<file path="src/rtl/irq_rr_arbiter.sv">
// irq_rr_arbiter: captures asynchronous request edges into pending bits and
// grants one unmasked pending line at a time, round-robin, as a registered
// one-hot vector with a valid/ack handshake. Requests that arrive on a line
// that is already pending are flagged in a sticky dropped vector.
module irq_rr_arbiter #(
    parameter int unsigned N = 4
) (
    input  logic         clk,
    input  logic         rst_n,
    input  logic [N-1:0] irq_in,
    input  logic [N-1:0] irq_mask,
    input  logic         grant_ack,
    input  logic         drop_clr,
    output logic [N-1:0] grant_onehot,
    output logic         grant_valid,
    output logic [N-1:0] pending,
    output logic [N-1:0] dropped
);

    localparam int unsigned PW = $clog2(N);

    typedef enum logic [0:0] {
        ST_IDLE  = 1'b0,
        ST_GRANT = 1'b1
    } state_t;

    // Input path: two-stage synchronizer plus previous-value stage per line
    logic [N-1:0]  r_s1;
    logic [N-1:0]  r_s2;
    logic [N-1:0]  r_prev;

    // Request bookkeeping
    logic [N-1:0]  r_pending;
    logic [N-1:0]  r_dropped;

    // Grant state
    state_t        r_state;
    state_t        w_state_nxt;
    logic [N-1:0]  r_grant;
    logic [N-1:0]  w_grant_nxt;
    logic          r_valid;
    logic          w_valid_nxt;
    logic [PW-1:0] r_gidx;
    logic [PW-1:0] w_gidx_nxt;
    logic [PW-1:0] r_ptr;
    logic [PW-1:0] w_ptr_nxt;

    // Combinational helpers
    logic [N-1:0]  w_rise;
    logic [N-1:0]  w_eligible;
    logic          w_found;
    logic [PW-1:0] w_pick_idx;
    logic [N-1:0]  w_pick_oh;
    logic          w_ack;
    logic [N-1:0]  w_clr;
    logic [N-1:0]  w_pending_nxt;
    logic [N-1:0]  w_dropped_nxt;

    assign w_rise     = r_s2 & ~r_prev;
    assign w_eligible = r_pending & ~irq_mask;
    assign w_clr      = w_ack ? r_grant : '0;

    // Synchronize raw request lines and keep the previous synchronized value
    always_ff @(posedge clk or negedge rst_n) begin
        if (!rst_n) begin
            r_s1   <= '0;
            r_s2   <= '0;
            r_prev <= '0;
        end else begin
            r_s1   <= irq_in;
            r_s2   <= r_s1;
            r_prev <= r_s2;
        end
    end

    // Round-robin pick: first eligible line at or above ptr, else the first
    // eligible line below ptr (wrap-around), done as two linear scans
    always_comb begin
        w_found    = 1'b0;
        w_pick_idx = '0;
        w_pick_oh  = '0;
        for (int unsigned i = 0; i < N; i++) begin
            if (!w_found && w_eligible[i] && (i >= 32'(r_ptr))) begin
                w_found    = 1'b1;
                w_pick_idx = PW'(i);
            end
        end
        for (int unsigned i = 0; i < N; i++) begin
            if (!w_found && w_eligible[i]) begin
                w_found    = 1'b1;
                w_pick_idx = PW'(i);
            end
        end
        for (int unsigned i = 0; i < N; i++) begin
            if (w_found && (PW'(i) == w_pick_idx)) begin
                w_pick_oh[i] = 1'b1;
            end
        end
    end

    // Pending/dropped next state: a new edge always wins over an ack clear
    always_comb begin
        w_pending_nxt = (r_pending & ~w_clr) | w_rise;
        w_dropped_nxt = (drop_clr ? '0 : r_dropped) | (w_rise & r_pending & ~w_clr);
    end

    // Pending and dropped registers
    always_ff @(posedge clk or negedge rst_n) begin
        if (!rst_n) begin
            r_pending <= '0;
            r_dropped <= '0;
        end else begin
            r_pending <= w_pending_nxt;
            r_dropped <= w_dropped_nxt;
        end
    end

    // Grant FSM next-state and registered-output decode
    always_comb begin
        w_state_nxt = r_state;
        w_grant_nxt = r_grant;
        w_valid_nxt = r_valid;
        w_gidx_nxt  = r_gidx;
        w_ptr_nxt   = r_ptr;
        w_ack       = 1'b0;
        case (r_state)
            ST_IDLE: begin
                w_grant_nxt = '0;
                w_valid_nxt = 1'b0;
                if (w_found) begin
                    w_grant_nxt = w_pick_oh;
                    w_valid_nxt = 1'b1;
                    w_gidx_nxt  = w_pick_idx;
                    w_state_nxt = ST_GRANT;
                end
            end
            ST_GRANT: begin
                if (grant_ack) begin
                    w_ack       = 1'b1;
                    w_ptr_nxt   = (r_gidx == PW'(N - 1)) ? '0 : r_gidx + 1'b1;
                    w_grant_nxt = '0;
                    w_valid_nxt = 1'b0;
                    w_state_nxt = ST_IDLE;
                end
            end
            default: begin
                w_grant_nxt = '0;
                w_valid_nxt = 1'b0;
                w_state_nxt = ST_IDLE;
            end
        endcase
    end

    // Grant FSM state, grant outputs and round-robin pointer
    always_ff @(posedge clk or negedge rst_n) begin
        if (!rst_n) begin
            r_state <= ST_IDLE;
            r_grant <= '0;
            r_valid <= 1'b0;
            r_gidx  <= '0;
            r_ptr   <= '0;
        end else begin
            r_state <= w_state_nxt;
            r_grant <= w_grant_nxt;
            r_valid <= w_valid_nxt;
            r_gidx  <= w_gidx_nxt;
            r_ptr   <= w_ptr_nxt;
        end
    end

    assign grant_onehot = r_grant;
    assign grant_valid  = r_valid;
    assign pending      = r_pending;
    assign dropped      = r_dropped;

endmodule

</file>
<file path="config.mk">
export PLATFORM = asap7
export DESIGN_NAME = irq_rr_arbiter
export DESIGN_NICKNAME = d
export VERILOG_FILES = /design/src/rtl/irq_rr_arbiter.sv
export SDC_FILE = /design/constraint.sdc
export NUM_CORES = 1
export LEC_CHECK = 0
export BUFFER_PORTS_ARGS = -buffer_cell BUFx2_ASAP7_75t_R
export CORE_ASPECT_RATIO = 0.8
export CORE_MARGIN = 2
export CORE_UTILIZATION = 40
export CORNER = WC
export CTS_CLUSTER_DIAMETER = 50
export DETAILED_ROUTE_END_ITERATION = 7
export PLACE_DENSITY = 0.6
export RECOVER_POWER = 50
export REMOVE_ABC_BUFFERS = 1
export SYNTH_ARGS = -nofsm -noshare
export SYNTH_HDL_FRONTEND = slang
export SYNTH_SLANG_ARGS = --single-unit
</file>
<file path="constraint.sdc">
# times in ps, capacitances in fF
create_clock -name clk -period 450 [get_ports clk]
set_clock_uncertainty 15 [all_clocks]
set_input_delay 22.5 -clock clk [delete_from_list [all_inputs] [get_ports clk]]
set_output_delay 22.5 -clock clk [all_outputs]
set_load 5 [all_outputs]
</file>
==> impl_results.md <==
- Status: finished clean
- Number of core rows: 21
- First-iteration detailed-routing DRC count: 8
- Relative slew slack: 0.391
- Critical path capture point type: flip-flop
- Area growth, synth to finish: 32.9%
- Clock Latency Late Sink: 72 ps
- Post-route cell area: 24.3 µm²
- Mapped Area: 18.3 µm²
- CTS resizes: 0
- Post-synthesis register bit count: 30
- Fin crit share: 0.864
- Port Buf Inserts: 24
- Final Setup Violations: 0
- Vias in the first global route: 1235
- H-tree depth: 2
- CP cell instances: OR2x2 > AND2x4 > OR4x1 > NAND3x1 > OA21x2
- Area after DPL: 22.2 µm²
- Reg2reg start: r_ptr[0]
- Sequential-to-total area share from yosys stat: 0.622
- Antenna-violating nets left: 0
- Pin count of the biggest net entering global routing: 31
- DP HPWL: 257 µm
- Root Buffer Master: BUFx2
- Slew Limit Fails: 0
- Mapped Cells: 111
- Post-CTS Setup Inserts: 0
- Fmax: 2570 MHz
- WP data arrival: 424 ps
- Ys Warns: 1
- CTS clock-pin slew for the worst setup and hold paths: 42 ps
- DRT M2 WL: 136 µm
- Die area: 116 µm²
- Synth cell types: 23
- Post-DR wirelength/cell: 1.46 µm
- Worst setup path class: flip-flop to flip-flop
- GRT Overall Usage: 0.0375
- Antenna cells: 0
- Hold_buf cts: 18
- Worst r2r dst: r_gidx[0]
- Core ar.: 42.6 µm²
- Most common cell after layout, fill and taps aside: BUFx2
- Hold crit path type: input pin to asynchronous set/reset pin
- Most frequent cells in the layout: 48 x BUFx2, 30 x DFFASRHQNx1, 30 x TIEHIx1, 25 x INVx1, 9 x OA21x2
- Nets: 196
- CTS tree: built
- LEAKAGE: 0.202 µW
- Worst-Margin Slew: 195 ps
- Die Width: 11.6 µm
- Mean Syn Cell Area: 0.165 µm²
- Slowest stage delay, CP: 120 ps
- Die H: 10.0 µm
- RSZ-0062 raised after global routing: false
- Clock Tree Buf Depth: 2
- Initial Util: 0.430
- Placer Congestion: 0.515
- Wire length on M3: 157 µm
- Drt first pass iters: 2
- Clock sink count: 30
- Grt total ovfl: 0
- Residual DRC: 0
- Cts bufs inserted: 5
- Global-route wire length before repair: 559 µm
- Setup_tns: 0 ps
- Worst Path Required: 486 ps
- Top Layer Used: M5
- Critical Path Start Type: flip-flop
- M4 Wirelength: 27 µm
- Share of cells above drive strength 1: 0.368
- Crit path max fanout: 4
- Reg2reg path depth: 5
- IO Count: 25
- Final hold vios: 0
- DR vias/cell: 5.37
- Reg-to-reg setup timing slack: 61 ps
- Vias: 1218
- Max-Cap Viols: 0
- Worst path top cell family by delay: simple AND/OR/NAND/NOR gates
- Slowest-stage cell, CP: DFFASRHQNx1
- CP Buf/Inv Count: 0
- Worst vdd ir: 3240 µV
- Fin crit period: 389 ps
- Pwr dens: 10100 nW/µm²
- Post-Route WL: 331 µm
[worst reg2reg max path: stages (launching register included)]
cell         delay, ps
DFFASRHQNx1        120
OR2x2               52
AND2x4              29
OR4x1               68
NAND3x1             43
OA21x2              41
[registers in the layout (all words and copies together), names as in the netlist]
signal	count
grant_valid	1
grant_onehot	4
pending	4
r_state	1
r_gidx	2
r_s2	4
r_ptr	2
dropped	4
r_prev	4
r_s1	4
[cell usage after synthesis]
master	n	area [µm²]
OA21x2	9	0.919
OR4x1	3	0.306
NAND3x1	1	0.160
OAI21x1	3	0.350
OR3x1	1	0.0875
XOR2x2	1	0.160
TIEHIx1	1	0.0437
AND2x2	1	0.0875
OA22x2	1	0.146
AND3x1	1	0.0875
BUFx2	5	0.365
AO21x1	6	0.525
INVx1	25	1.09
AO32x1	4	0.467
OR2x2	2	0.175
AO21x2	1	0.102
DFFASRHQNx1	30	11.4
NOR2x1	2	0.175
AOI21x1	1	0.117
NOR2x2	2	0.292
OAI22x1	4	0.583
AND2x4	1	0.146
NAND2x1	6	0.525
[per-stage QoR]
step	hold slack (ps)	power, µW	std cells	setup slack (ps)	util
6_report	7.04	244	227	61.4	0.571
5_1_grt	2.24	254	227	54.6	0.571
4_1_cts	3.47	246	227	60.7	0.571
3_5_place_dp	14.4	201	201	63.8	0.521
3_3_place_gp	14.2	200	201	71.5	0.521
2_1_floorplan	-20.7	178	135	78.7	-
[metal layers]
metal / GRT usage / vias up
M4: 0.0187 / 16
M7: 0 / -
M3: 0.0708 / 57
M5: 0.0133 / 0
M1: - / 468
M6: 0 / 0
M2: 0.0810 / 677
[cells by family after synthesis]
| logic type | share of synthesized area |
|---|---|
| xor+xnor | 0.00877 |
| simple gates | 0.112 |
| compound gates | 0.175 |
| flops | 0.622 |
| other cells | 0.00239 |
| buf+inv | 0.0797 |
[worst max path at each step]
stage / start / to / slack (ps) / cells after the start
floorplan: r_ptr[0] / r_gidx[0] / 79 / 5
finish: r_ptr[0] / r_gidx[0] / 61 / 5
detailed placement: r_ptr[0] / r_gidx[0] / 64 / 5
global route: r_ptr[1] / r_gidx[0] / 55 / 5
CTS: r_ptr[0] / r_gidx[0] / 61 / 5
global placement: r_ptr[0] / r_gidx[0] / 71 / 5
[where the power goes]
group / internal (µW) / total, µW / leakage [µW] / switching [µW]
Combinational: 46.6 / 106 / 0.114 / 59.1
Sequential: 79.3 / 94.9 / 0.0748 / 15.5
Clock: 23.6 / 43.6 / 0.0132 / 20.0
[layout make-up]
class | instances | area (µm²)
fill | 234 | 18.3
clock buffer | 8 | 0.816
multi-input combinational | 50 | 5.41
tap | 42 | 1.22
sequential | 30 | 11.4
inverter | 25 | 1.09
tie | 30 | 1.31
timing repair buffer | 42 | 3.06
No activity file was read; power rests on OpenSTA's default activity.
